<file path="config.mk">
export PLATFORM = ihp-sg13g2
export DESIGN_NAME = dec38_led_drv
export DESIGN_NICKNAME = d
export VERILOG_FILES = /design/src/rtl/dec38_pkg.sv /design/src/rtl/onehot_dec3to8.sv /design/src/rtl/dec38_led_drv.sv
export SDC_FILE = /design/constraint.sdc
export NUM_CORES = 1
export LEC_CHECK = 0
export BUFFER_PORTS_ARGS = -buffer_cell sg13g2_buf_2
export CORE_ASPECT_RATIO = 0.7
export CORE_MARGIN = 20
export CORE_UTILIZATION = 35
export DETAILED_ROUTE_END_ITERATION = 6
export PLACE_DENSITY = 0.5
export REMOVE_ABC_BUFFERS = 1
export SLEW_MARGIN = 40
export SYNTH_ARGS = -nofsm -noshare
export SYNTH_HDL_FRONTEND = slang
export SYNTH_SLANG_ARGS = --single-unit
</file>
<file path="constraint.sdc">
create_clock -name clk -period 1.3 [get_ports clk]
set_input_delay 0.26 -clock clk [delete_from_list [all_inputs] [get_ports clk]]
set_output_delay 0.26 -clock clk [all_outputs]
set_load 0.02 [all_outputs]
</file>
<file path="src/rtl/dec38_pkg.sv">
// Shared types and constants for the 3-to-8 LED / 7-segment display driver.
// Segment patterns are active-low with bit7=a .. bit1=g and bit0=dp.
package dec38_pkg;

  typedef enum logic [1:0] {
    ST_IDLE  = 2'd0,
    ST_SHOW  = 2'd1,
    ST_BLINK = 2'd2
  } state_t;

  localparam logic [7:0] SEG_BLANK = 8'hFF;

  localparam logic [7:0] SEG_DIGIT [0:7] = '{
    8'b00000011,
    8'b10011111,
    8'b00100101,
    8'b00001101,
    8'b10011001,
    8'b01001001,
    8'b01000001,
    8'b00011111
  };

  localparam logic [1:0] PHASE_LAST = 2'd3;

  function automatic logic [7:0] seg_digit(input logic [2:0] code);
    return SEG_DIGIT[code];
  endfunction

endpackage

</file>
<file path="src/rtl/onehot_dec3to8.sv">
// Combinational 3-to-8 one-hot decoder; all outputs low when disabled.
module onehot_dec3to8 (
  input  logic       en_i,
  input  logic [2:0] code_i,
  output logic [7:0] dec_o
);

  always_comb begin
    dec_o = '0;
    if (en_i) begin
      dec_o[code_i] = 1'b1;
    end
  end

endmodule

</file>
<file path="src/rtl/dec38_led_drv.sv">
// Accepts a 3-bit index, shows it one-hot on the LEDs for HOLD_CYCLES, blinks it
// twice at BLINK_DIV cycles per half-period, and shows the digit on a 7-seg display.
module dec38_led_drv
  import dec38_pkg::*;
#(
  parameter int HOLD_CYCLES = 8,
  parameter int BLINK_DIV   = 4,
  parameter int CNT_W       = 16
) (
  input  logic       clk,
  input  logic       rst_n,
  input  logic [2:0] code_i,
  input  logic       code_vld_i,
  output logic       code_rdy_o,
  output logic [7:0] led_o,
  output logic [7:0] seg_o,
  output logic       busy_o
);

  localparam logic [CNT_W-1:0] HOLD_LAST  = CNT_W'(HOLD_CYCLES - 1);
  localparam logic [CNT_W-1:0] BLINK_LAST = CNT_W'(BLINK_DIV - 1);

  state_t           state_q, state_d;
  logic [CNT_W-1:0] cnt_q, cnt_d;
  logic [2:0]       code_q, code_d;
  logic [1:0]       phase_q, phase_d;
  logic             led_en;

  // Handshake: a transfer happens at a rising edge where code_vld_i && code_rdy_o.
  // Ready is a pure function of state, so the source must hold valid until ready.
  always_ff @(posedge clk) begin
    if (!rst_n) begin
      state_q <= ST_IDLE;
      cnt_q   <= '0;
      code_q  <= '0;
      phase_q <= '0;
    end else begin
      state_q <= state_d;
      cnt_q   <= cnt_d;
      code_q  <= code_d;
      phase_q <= phase_d;
    end
  end

  always_comb begin
    state_d = state_q;
    cnt_d   = cnt_q;
    code_d  = code_q;
    phase_d = phase_q;
    unique case (state_q)
      ST_IDLE: begin
        if (code_vld_i) begin
          code_d  = code_i;
          cnt_d   = '0;
          state_d = ST_SHOW;
        end
      end
      ST_SHOW: begin
        if (cnt_q == HOLD_LAST) begin
          cnt_d   = '0;
          phase_d = '0;
          state_d = ST_BLINK;
        end else begin
          cnt_d = cnt_q + 1'b1;
        end
      end
      ST_BLINK: begin
        if (cnt_q == BLINK_LAST) begin
          cnt_d = '0;
          if (phase_q == PHASE_LAST) begin
            state_d = ST_IDLE;
          end else begin
            phase_d = phase_q + 1'b1;
          end
        end else begin
          cnt_d = cnt_q + 1'b1;
        end
      end
      default: begin
        state_d = ST_IDLE;
        cnt_d   = '0;
      end
    endcase
  end

  // LEDs are dark in blink phases 0 and 2, lit in phases 1 and 3.
  always_comb begin
    led_en = 1'b0;
    unique case (state_q)
      ST_SHOW:  led_en = 1'b1;
      ST_BLINK: led_en = phase_q[0];
      default:  led_en = 1'b0;
    endcase
  end

  onehot_dec3to8 u_led_dec (
    .en_i   (led_en),
    .code_i (code_q),
    .dec_o  (led_o)
  );

  always_comb begin
    seg_o = SEG_BLANK;
    if (state_q != ST_IDLE) begin
      seg_o = seg_digit(code_q);
    end
  end

  assign code_rdy_o = (state_q == ST_IDLE);
  assign busy_o     = (state_q != ST_IDLE);

endmodule

</file>
# Yosys cells after proc, flatten, opt, wreduce, memory -nomap -nowiden
# Memories as Yosys holds them, arrays and structs flattened.
# Cells that the tools add are included.
# word_totals
reg_bits,23
latch_bits,0
mem_bits_rw,0
rom_bits,64
inputBits,6
out_inout_bits,18
wordCells,48
n_memories,1
# memory_table
memory,depth,word_bits,read_ports,rd_clocked_by_memory_dff,write_ports,line,source
(name not given),8,8,1,0,0,dec38_pkg.sv:27,return SEG_DIGIT[code];
# classes
n_addsub,2
n_mul,0
div_mod_pow,0
order_cmp,3
n_eq_ne,10
n_shift,0
muxes,20
bitwise_logic,1
n_reduce_logical,7
# ops
operator,n
$mux 16,3
$pmux 16 s3,1
$mux 8,4
$add 16x1->16 const B,1
$eq 16x2->1 const B,1
$eq 16x3->1 const B,1
$mux 2,7
$ne 2x2->1 const B,5
$reduce_and 4->1,2
$pmux 2 s3,1
$eq 2x2->1 const B,2
$ge 4x4->1 const B,1
$lt 3x4->1 const B,1
$not 3->4,1
$pmux 2 s2,1
$reduce_bool 2->1,2
$demux 1 s3,1
$ge 3x1->1 const B,1
$add 2x1->2 const B,1
$eq 2x1->1 const B,1
$logic_not 2->1,1
$pmux 1 s2,1
$reduce_and 2->1,1
$logic_and 1x1->1,1
$mux 1,1

# Depth between registers and ports, before layout
# Gate-level depths: netlist (run 1).
# logic_depth
ltp_word,5
ltp_mapped,7
mapped_depth_nobuf,5

# Hierarchy
# A second synthesis (run 1) with hierarchy kept.
# unflattened
cells_unflattened,201
area_unflattened_um2,2852.1
# by_module_without_submodules
mod,instances,cells_per_inst,area_per_inst_um2,seq_area_each_um2
dec38_led_drv,1,188,2732.4,1126.7
onehot_dec3to8,1,13,119.8,0.0

# Least setup slack after synthesis (run 1)
# Ideal clock, no wire load.
# synth_timing
path_kind,register to output
from,register state_q[1]
to,output port led_o[1]
arrival_ps,850
required_time_ps,1040
path_slack_ps,190
path_stages_with_launch,7
n_path_buf,2
path_cell_list,dfrbpq_1 > buf_16 > nor2b_2 > buf_8 > a21o_1 > nand2_1 > nor2_1
# synth_via
elab_chain_len,3
word_cells_on_any_way,4
classes_between,eq/ne: 2; mux: 2
# synth_lines
element,line,source
start: declaration,dec38_led_drv.sv:23,"state_t state_q, state_d;"
start signal: assignment,dec38_led_drv.sv:38,state_q <= state_d;
$eq 2x2->1 / $eq 2x1->1 (equally long branches),dec38_led_drv.sv:89,unique case (state_q)
$pmux 1 s2 *,dec38_led_drv.sv:89,
$mux 8 *,onehot_dec3to8.sv:10,if (en_i) begin
end: declaration,dec38_led_drv.sv:15,"output logic [7:0] led_o,"
# Every way passes the cells marked *; elsewhere a longest branch is shown, timed or not.

# Worst setup path in the final report (run 1)
# layout_timing
from,register state_q[0]
to,output port led_o[4]
# The elaborated chain is that of the path after synthesis.

==> results.yml, run 1 <==
global_route:
  gr-total-overflow: 0
  grt_max_degree: 9
  first_global_vias: 1393
  grtUsageTotal: 0.0432
  grt_first_pass_wirelength_um: 8160
  antenna_found_initial: 0
cts:
  tritoncts_clock_tree: "built"
  cts_max_path_buffers: 2
  cts_made_buffers: 5
  cts.htree.levels: 2
  clkLatencyLatePin_ns: 0.19
  cts.sink_count: 23
  path_clk_slew_ns: 0.05
  clock-root-buffer: "buf_4"
die:
  tap_cells: 0
  core-area_sq_mm: 0.00712
  row_count: 18
  start_util: 0.379
  die_width_um: 145
  io-pin-count: 24
  floorplan.die_area_sq_mm: 0.0164
  floorplan.die.height_um: 113
drt:
  antenna_violating_nets_post_route: 0
  finalWirelength_um: 4990
  post-route-drc-count: 0
  initialDrtViolationCount: 56
  wl_per_cell_um: 20.5
  via_count: 1340
  firstDrtPassIters: 4
  route.detailed.vias_per_inst: 5.51
power:
  p_total_mw: 1.43
  power_frac_seq: 0.686
  power_report.internal_total_mw: 1.17
  ir_worst_vdd_mv: 4.13
  switching_share: 0.182
  p_sw_uw: 259
  leakage_nw: 259
  power.share.clock: 0.211
  power_density_mw_per_mm2: 451
  combPwrFrac: 0.103
critical_path:
  critical_path.endpoint_type: "primary output"
  worst-r2r-cell-count: 6
  worst_setup_path_start_kind: "flop"
  worst-r2r-setup-slack_ns: 0.15
  worstSetupEndpoint: "led_o[4]"
  cp.arrival_ns: 0.97
  timing.rr.end: "cnt_q[15]$_SDFFE_PN0P_"
  path_class: "flop to primary output"
  crit_path_start: "state_q[0]$_SDFFE_PN0P_"
  worstPathRequired_ns: 1.04
  worst-path-max-fanout: 5
  critical_path.reg2reg.startpoint: "cnt_q[1]$_SDFFE_PN0P_"
logic_synthesis:
  post-synth-top-count-cell: "nor2_1"
  postSynth.topFlopCell: "dfrbpq_1"
  ys_types: 33
  synth-warning-count: 1
  syn-mean-instance-area_sq_um: 15.0
  synthTopCellsByCount: "nor2_1 (25), dfrbpq_1 (23), o21ai_1 (16), nand2_1 (14), a21oi_1 (12)"
  syn-cell-area_sq_mm: 0.00270
  syn-instance-count: 180
  yosys.area.top_type: "dfrbpq_1"
  seq_area_frac_synth: 0.418
  ys_ff_latch: 23
  yosys-top-cells-area: "dfrbpq_1 (42%), nor2_1 (6.7%), o21ai_1 (5.4%), a21oi_1 (4.0%), nand2_1 (3.8%)"
  post-synth-top-area-fraction: 0.418
timing:
  period_needed_ns: 1.23
  final.setup_skew_ns: 0.00655
  final_min_period_over_clock_period: 0.943
  max-slew-margin-rel: 0.862
  final_max_slew_viol_count: 0
  fmaxAchievable_ghz: 0.816
  timing_hold_violations_final: 0
  worstMarginPinSlew_ns: 0.346
  fin_worst_hold_slack_ns: 0.243
  finalSetupViolCount: 0
  drv_fanout: 0
layout:
  num-fill-cells: 439
  final_cell_count_no_fill: 243
  post_route_cells_drive_above_1_share: 0.169
  design.final.nets: 250
  insertedDiodeCount: 0
  syn_to_final_growth_pct: 17.4
placed_design:
  dpl.cell_count: 230
  gpl.final_weighted_congestion: 0.472
  io_buffer_count: 22
  dp_hpwl_um: 3980
flow_run:
  number_of_maximum_capacitance_constraint_violations: 0
worst_hold_path:
  hold_class: "input port to flop"
outcome:
  run_status: "completed"
-- per-stage QoR --
step / TNS (ns) / util / instance area, sq um / setup slack [ns]
detailed placement: 0 / 0.424 / 3020 / 0.133
floorplan: 0 / - / 2730 / 0.164
global route: -0.00382 / 0.445 / 3170 / -0.00382
CTS: 0 / 0.436 / 3110 / 0.0241
finish: 0 / 0.445 / 3170 / 0.0747
global placement: 0 / 0.424 / 3020 / 0.122
-- power groups by stage --
stage                     clock network (mW)  registers, mW  logic, mW
after CTS                              0.312          0.979      0.145
after detailed placement                   0          0.992      0.144
after global routing                   0.342          0.979      0.162
after floorplan                            0          0.991     0.0906
after global placement                     0          0.991      0.142
final                                  0.301          0.980      0.146
-- per-layer routing --
metal / vias up / global-route usage / routed length [um]
Metal2: 589 / 0.102 / 2670
Metal3: 19 / 0.0745 / 2270
Metal4: 0 / 0 / 54
Metal1: 732 / - / -
Metal5: - / 0 / 0
-- worst max-delay path, stage by stage (launching register included) --
cell      delay, ns
dfrbpq_2       0.22
nor2b_2        0.13
a21o_1         0.11
nand2b_1       0.12
nor2_1         0.08
buf_2          0.12
-- area by class of cell --
cell class                      count  area (sq um)  share of cell area
Timing Repair Buffer               42           352               0.111
Sequential cell                    23          1130               0.357
Clock inverter                      1          5.44             0.00172
Tie cell                           24           174              0.0550
Multi-Input combinational cell    139          1380               0.436
Clock buffer                        5          72.6              0.0229
Inverter                            9          50.8              0.0160
-- state kept, by name, summed over array words and instances, names as in the netlist --
| register | count |
|---|---|
| cnt_q | 16 |
| code_q | 3 |
| phase_q | 2 |
| state_q | 2 |
-- cell families (layout without fill, tap and decap cells) --
| kind of cell | count (synthesis) | in the layout | share of synthesized area |
|---|---|---|---|
| XOR/XNOR | 12 | 12 | 0.0646 |
| AO/OA/AOI/OAI | 34 | 34 | 0.123 |
| multiplexers | 1 | 1 | 0.00672 |
| other | 1 | 24 | 0.00269 |
| AND/OR/NAND/NOR | 92 | 92 | 0.315 |
| buffers and inverters | 17 | 57 | 0.0706 |
| flip-flops | 23 | 23 | 0.418 |
-- cell usage in the layout (no fill, tap or decap), types with 3 or more instances in the layout --
cell type and instances:
a21o_1 5, a21oi_1 12, buf_1 19, buf_2 22, buf_4 6, dfrbpq_1 21
inv_1 9, nand2_1 13, nand2b_1 8, nand3_1 9, nand3b_1 3, nand4_1 5
nor2_1 25, nor3_1 8, nor4_1 4, o21ai_1 16, tiehi 24, xnor2_1 7
xor2_1 5
-- worst min-delay path by stage --
stage	start	endpoint	slack, ns	cells after the start
6_report	code_i[0]	code_q[0]$_SDFFE_PN0P_	0.24	3
3_5_place_dp	phase_q[0]$_SDFFE_PN0P_	phase_q[0]$_SDFFE_PN0P_	0.30	2
3_3_place_gp	phase_q[0]$_SDFFE_PN0P_	phase_q[0]$_SDFFE_PN0P_	0.30	2
2_1_floorplan	phase_q[0]$_SDFFE_PN0P_	phase_q[0]$_SDFFE_PN0P_	0.27	2
4_1_cts	code_i[0]	code_q[0]$_SDFFE_PN0P_	0.24	3
5_1_grt	code_i[0]	code_q[0]$_SDFFE_PN0P_	0.24	3
-- repair_timing --
item	4_1_cts	5_1_grt
resized for setup	1	3
hold buffers	0	0
hold endpoints to repair	0	0
cloned	0	0
setup endpoints to repair	8	13
setup buffers	1	6
pin swaps	0	3
No activity file was read; power rests on OpenSTA's default activity.
==> run 2, diff against run 1 <==
--- a/config.mk
+++ b/config.mk
@@ -6,13 +6,16 @@
 export NUM_CORES = 1
 export LEC_CHECK = 0
 export BUFFER_PORTS_ARGS = -buffer_cell sg13g2_buf_2
+export CELL_PAD_IN_SITES_DETAIL_PLACEMENT = 1
+export CELL_PAD_IN_SITES_GLOBAL_PLACEMENT = 1
 export CORE_ASPECT_RATIO = 0.7
 export CORE_MARGIN = 20
 export CORE_UTILIZATION = 35
+export CTS_BUF_LIST = sg13g2_buf_8
 export DETAILED_ROUTE_END_ITERATION = 6
-export PLACE_DENSITY = 0.5
+export PLACE_DENSITY = 0.62
 export REMOVE_ABC_BUFFERS = 1
-export SLEW_MARGIN = 40
+export SLEW_MARGIN = 10
 export SYNTH_ARGS = -nofsm -noshare
 export SYNTH_HDL_FRONTEND = slang
 export SYNTH_SLANG_ARGS = --single-unit
==> results.yml, run 2 (synthesized netlist as in run 1, its figures left out) <==
power:
  p_sw_uw: 286
  power.share.clock: 0.293
  switching_share: 0.179
  power_frac_seq: 0.615
  combPwrFrac: 0.092
  power_density_mw_per_mm2: 508
  ir_worst_vdd_mv: 4.51
  p_total_mw: 1.60
  power_report.internal_total_mw: 1.31
  leakage_nw: 234
drt:
  post-route-drc-count: 0
  route.detailed.vias_per_inst: 5.52
  firstDrtPassIters: 4
  initialDrtViolationCount: 34
  wirelength_metal2_um: 2600
  antenna_violating_nets_post_route: 0
  metal4_wirelength_um: 0
  via_count: 1308
  metal3RoutedLength_um: 2880
  wl_per_cell_um: 23.1
  finalWirelength_um: 5480
critical_path:
  critical_path_buf_inv_count: 1
  worst_setup_path_start_kind: "flop"
  critPathMaxStageDelay_ns: 0.23
  path_class: "flop to primary output"
  cp.arrival_ns: 0.99
  cpLargestDelayFamily: "simple AND/OR/NAND/NOR gates"
  worstPathRequired_ns: 1.04
  critical_path.slowest_cell: "dfrbpq_1"
  worst-path-max-fanout: 5
  cell_by_cell_trace_of_the_critical_path: "nor2b_2 -> a21o_1 -> nand2_1 -> nor2_1 -> buf_2"
  critical_path.endpoint_type: "primary output"
die:
  start_util: 0.379
  io-pin-count: 24
  die_width_um: 145
  floorplan.die_area_sq_mm: 0.0164
  floorplan.die.height_um: 113
  row_count: 18
  core-area_sq_mm: 0.00712
  tap_cells: 0
global_route:
  grt_first_pass_wirelength_um: 8660
  grt_max_degree: 9
  grtUsageTotal: 0.0472
  gr-total-overflow: 0
  first_global_vias: 1454
  antenna_found_initial: 0
cts:
  clock-root-buffer: "buf_8"
  path_clk_slew_ns: 0.03
  tritoncts_clock_tree: "built"
  clkLatencyLatePin_ns: 0.14
  cts_max_path_buffers: 2
  cts.htree.levels: 2
  cts.sink_count: 23
  cts_made_buffers: 5
timing:
  final_max_slew_viol_count: 0
  final_min_period_over_clock_period: 0.963
  setup_slack_ns: 0.0477
  max-slew-margin-rel: 0.876
  fin_worst_hold_slack_ns: 0.297
  worstMarginPinSlew_ns: 0.311
  timing_hold_violations_final: 0
  rsz_0062_raised_after_global_routing: "true"
  final.setup_skew_ns: 0.00269
  fmaxAchievable_ghz: 0.799
  period_needed_ns: 1.25
  finalSetupViolCount: 0
  drv_fanout: 0
placed_design:
  io_buffer_count: 22
  place_worst_setup_slack_ns: 0.119
  dp_hpwl_um: 4430
  gpl.final_weighted_congestion: 0.555
  dpl.cell_count: 228
layout:
  largest_reg_flops: 16
  design.final.nets: 244
  final_cell_count_no_fill: 237
  biggest_registers_after_layout: "cnt_q: 16 flops, code_q: 3 flops"
  insertedDiodeCount: 0
  post_route_cells_drive_above_1_share: 0.160
  max_flop_register: "cnt_q"
  most-common-layout-cells: "nor2_1 (25), tiehi (24), buf_2 (23), dfrbpq_1 (22), o21ai_1 (16)"
  utilization: 0.443
  layout_commonest_cell: "nor2_1"
  syn_to_final_growth_pct: 16.9
outcome:
  run_status: "completed"
flow_run:
  number_of_maximum_capacitance_constraint_violations: 0
worst_hold_path:
  hold_class: "input port to flop"
run 2: power groups by stage:
stage	sequential, mW	combinational, mW	clock, mW
after floorplan	0.991	0.0906	0
after global placement	0.991	0.143	0
after detailed placement	0.992	0.147	0
after CTS	0.984	0.149	0.484
after global routing	0.985	0.165	0.512
final	0.985	0.147	0.469
run 2: final timing paths:
| path | endpoint | from | depth (start not counted) | slack, ns |
|---|---|---|---|---|
| worst max-delay path | led_o[1] | state_q[1]$_SDFFE_PN0P_ | 5 | 0.05 |
| worst min-delay path | code_q[2]$_SDFFE_PN0P_ | code_i[2] | 3 | 0.30 |
| worst max register to register | phase_q[0]$_SDFFE_PN0P_ | cnt_q[7]$_SDFFE_PN0P_ | 6 | 0.13 |
| worst min register to register | phase_q[0]$_SDFFE_PN0P_ | phase_q[0]$_SDFFE_PN0P_ | 2 | 0.31 |
run 2: worst min-delay path, delay by kind of cell:
| family | cells | cell delay (ns) |
|---|---|---|
| buffers and inverters | 1 | 0.06 |
| and+or+nand+nor | 1 | 0.03 |
| AOI/OAI and AO/OA | 1 | 0.05 |
run 2: metal layers:
layer / track usage / vias to the layer above / share of wire
Metal4: 0 / 0 / 0
Metal1: - / 722 / -
Metal2: 0.0997 / 586 / 0.47
Metal3: 0.0897 / 0 / 0.53
Metal5: 0 / - / 0
run 2: repair_timing:
item	4_1_cts	5_1_grt
resized for setup	0	1
cloned	0	0
setup endpoints to repair	8	10
setup buffers	1	2
pin swaps	0	1
hold buffers	0	0
run 2: area by class of cell:
type                    instances  area (sq um)
fillers                       537          3970
inverters                       9          50.8
clock inverters                 1          5.44
multi-input cells             139          1370
tie cells                      24           174
clock buffers                   5           118
flip-flops and latches         23          1130
repair buffers                 36           303
run 2: metrics by stage:
stage / setup TNS, ns / area, sq um
2_1_floorplan: 0 / 2730
3_3_place_gp: 0 / 3010
3_5_place_dp: 0 / 3010
4_1_cts: 0 / 3140
5_1_grt: -0.0822 / 3150
6_report: 0 / 3150
==> run 3, diff against run 2 <==
--- a/config.mk
+++ b/config.mk
@@ -14,8 +14,10 @@
 export CTS_BUF_LIST = sg13g2_buf_8
 export DETAILED_ROUTE_END_ITERATION = 6
 export PLACE_DENSITY = 0.62
+export RECOVER_POWER = 50
 export REMOVE_ABC_BUFFERS = 1
 export SLEW_MARGIN = 10
 export SYNTH_ARGS = -nofsm -noshare
 export SYNTH_HDL_FRONTEND = slang
+export SYNTH_HIERARCHICAL = 1
 export SYNTH_SLANG_ARGS = --single-unit
==> results.yml, run 3 <==
global_route:
  antenna_found_initial: 0
  grtUsageTotal: 0.0545
  gr-total-overflow: 0
  grt_max_degree: 9
  grt_first_pass_wirelength_um: 10700
  first_global_vias: 1659
power:
  power_report.internal_total_mw: 1.31
  p_total_mw: 1.59
  switching_share: 0.179
  combPwrFrac: 0.094
  ir_worst_vdd_mv: 3.29
  power.share.clock: 0.290
  power_frac_seq: 0.616
  leakage_nw: 256
  power_density_mw_per_mm2: 469
  p_sw_uw: 285
layout:
  largest_reg_flops: 16
  insertedDiodeCount: 0
  design.final.nets: 269
  syn_to_final_growth_pct: 19.1
  final_cell_count_no_fill: 262
  max_flop_register: "cnt_q"
  post_route_cells_drive_above_1_share: 0.134
  most-common-layout-cells: "tiehi (24), buf_1 (23), dfrbpq_1 (21), buf_2 (19), nor2_1 (18)"
  finish.instance_area_sq_mm: 0.00340
  layout_commonest_cell: "tiehi"
  num-fill-cells: 577
  biggest_registers_after_layout: "cnt_q: 16 flops, code_q: 3 flops"
  utilization: 0.440
critical_path:
  worst_setup_path_start_kind: "flop"
  critical_path.endpoint_type: "flop"
  worst-r2r-cell-count: 4
  worst-path-max-fanout: 6
  path_class: "flop to flop"
  worst-r2r-setup-slack_ns: 0.11
  worstPathRequired_ns: 1.32
  cp.arrival_ns: 1.22
timing:
  rsz_0062_raised_after_global_routing: "false"
  setup_slack_ns: 0.108
  timing_hold_violations_final: 0
  fin_worst_hold_slack_ns: 0.289
  max-slew-margin-rel: 0.871
  finalSetupViolCount: 0
  drv_fanout: 0
  final_max_slew_viol_count: 0
  final_min_period_over_clock_period: 0.917
  fin_setup_tns_ns: 0
  worstMarginPinSlew_ns: 0.323
  final.setup_skew_ns: 0.00288
  period_needed_ns: 1.19
  fmaxAchievable_ghz: 0.839
logic_synthesis:
  post-synth-top-count-cell: "dfrbpq_1"
  post-synth-top-area-fraction: 0.395
  synth_xor_xnor_area_share: 0.0509
  postSynth.topFlopCell: "dfrbpq_1"
  seq_area_frac_synth: 0.395
  yosys.area_share.simple: 0.377
  ys_types: 33
  combinational_family_with_the_most_area_after_synthesis: "simple AND/OR/NAND/NOR gates"
  syn-mean-instance-area_sq_um: 14.2
  multiplexer_area_fraction_after_synthesis: 0.0318
  ys_ff_latch: 23
  synth-warning-count: 4
  syn-instance-count: 201
  area_fraction_in_compound_gates_after_synthesis: 0.0782
  yosys-top-cells-area: "dfrbpq_1 (40%), nand4_1 (5.0%), nand2_1 (4.6%), nor2_1 (4.6%), nor3_1 (3.8%)"
  yosys.area.top_type: "dfrbpq_1"
  synthTopCellsByCount: "dfrbpq_1 (23), nand2_1 (18), nor2_1 (18), inv_1 (14), nand4_1 (13)"
  syn-cell-area_sq_mm: 0.00285
placed_design:
  dp_hpwl_um: 5330
  io_buffer_count: 22
  place_worst_setup_slack_ns: 0.114
  dpl.cell_count: 256
  gpl.final_weighted_congestion: 0.472
  dpl-instance-area_sq_mm: 0.00326
die:
  io-pin-count: 24
  start_util: 0.369
  floorplan.die_area_sq_mm: 0.0171
  die_width_um: 148
  tap_cells: 0
  core-area_sq_mm: 0.00772
  floorplan.die.height_um: 116
  row_count: 19
flow_run:
  number_of_maximum_capacitance_constraint_violations: 0
cts:
  clock-root-buffer: "buf_8"
  cts_made_buffers: 5
  path_clk_slew_ns: 0.03
  cts_max_path_buffers: 2
  postCtsHoldBufs: 0
  tritoncts_clock_tree: "built"
  clkLatencyLatePin_ns: 0.14
  cts_post_setup_buffers_inserted: 0
  cts.htree.levels: 2
  cts.sink_count: 23
worst_hold_path:
  holdPathStages: 3
  hold_class: "input port to flop"
drt:
  wl_per_cell_um: 25.0
  via_count: 1528
  route.detailed.vias_per_inst: 5.83
  initialDrtViolationCount: 40
  antenna_violating_nets_post_route: 0
  finalWirelength_um: 6560
  firstDrtPassIters: 4
  post-route-drc-count: 0
outcome:
  run_status: "completed"
-- run 3: logic make-up (layout without fill, tap and decap cells) --
family / after synthesis / count (layout)
AND/OR/NAND/NOR: 115 / 115
flip-flops: 23 / 23
multiplexers: 5 / 5
AO/OA/AOI/OAI: 23 / 23
other: 1 / 24
buffers and inverters: 24 / 62
XOR/XNOR: 10 / 10
-- run 3: what timing repair did --
item | 4_1_cts | 5_1_grt
resized for setup | 1 | 5
setup endpoints to repair | 6 | 12
endpoints found under the hold margin | 0 | 0
-- run 3: cell type report --
cell class                 count  area, sq um  area share
multi-input combinational    153         1550       0.458
tie                           24          174      0.0513
clock inverter                 1         5.44     0.00160
timing repair buffer          42          339      0.0998
clock buffer                   5          118      0.0347
inverter                      14         76.2      0.0224
sequential                    23         1130       0.333
-- run 3: layer usage --
metal,wire [um],GRT usage
Metal2,3370,0.126
Metal5,0,0
Metal3,3140,0.0954
Metal4,53,0
-- run 3: final timing paths --
kind	from	end
setup / recovery	cnt_q[0]$_SDFFE_PN0P_	cnt_q[15]$_SDFFE_PN0P_
hold / removal	code_i[2]	code_q[2]$_SDFFE_PN0P_
hold reg to reg	phase_q[1]$_SDFFE_PN0P_	phase_q[1]$_SDFFE_PN0P_
setup reg to reg	cnt_q[0]$_SDFFE_PN0P_	cnt_q[15]$_SDFFE_PN0P_
-- run 3: power groups by stage --
stage | clock [mW] | combinational [mW] | sequential (mW)
final | 0.462 | 0.150 | 0.982
after global routing | 0.503 | 0.167 | 0.982
after floorplan | 0 | 0.0863 | 0.990
after global placement | 0 | 0.147 | 0.988
after detailed placement | 0 | 0.153 | 0.989
after CTS | 0.478 | 0.154 | 0.981
-- run 3: worst max-delay path, cell delays in order, from the launching register on --
cell      delay, ns
dfrbpq_1       0.25
and4_1         0.18
nand4_1        0.21
nor4_1         0.24
mux2_1         0.20
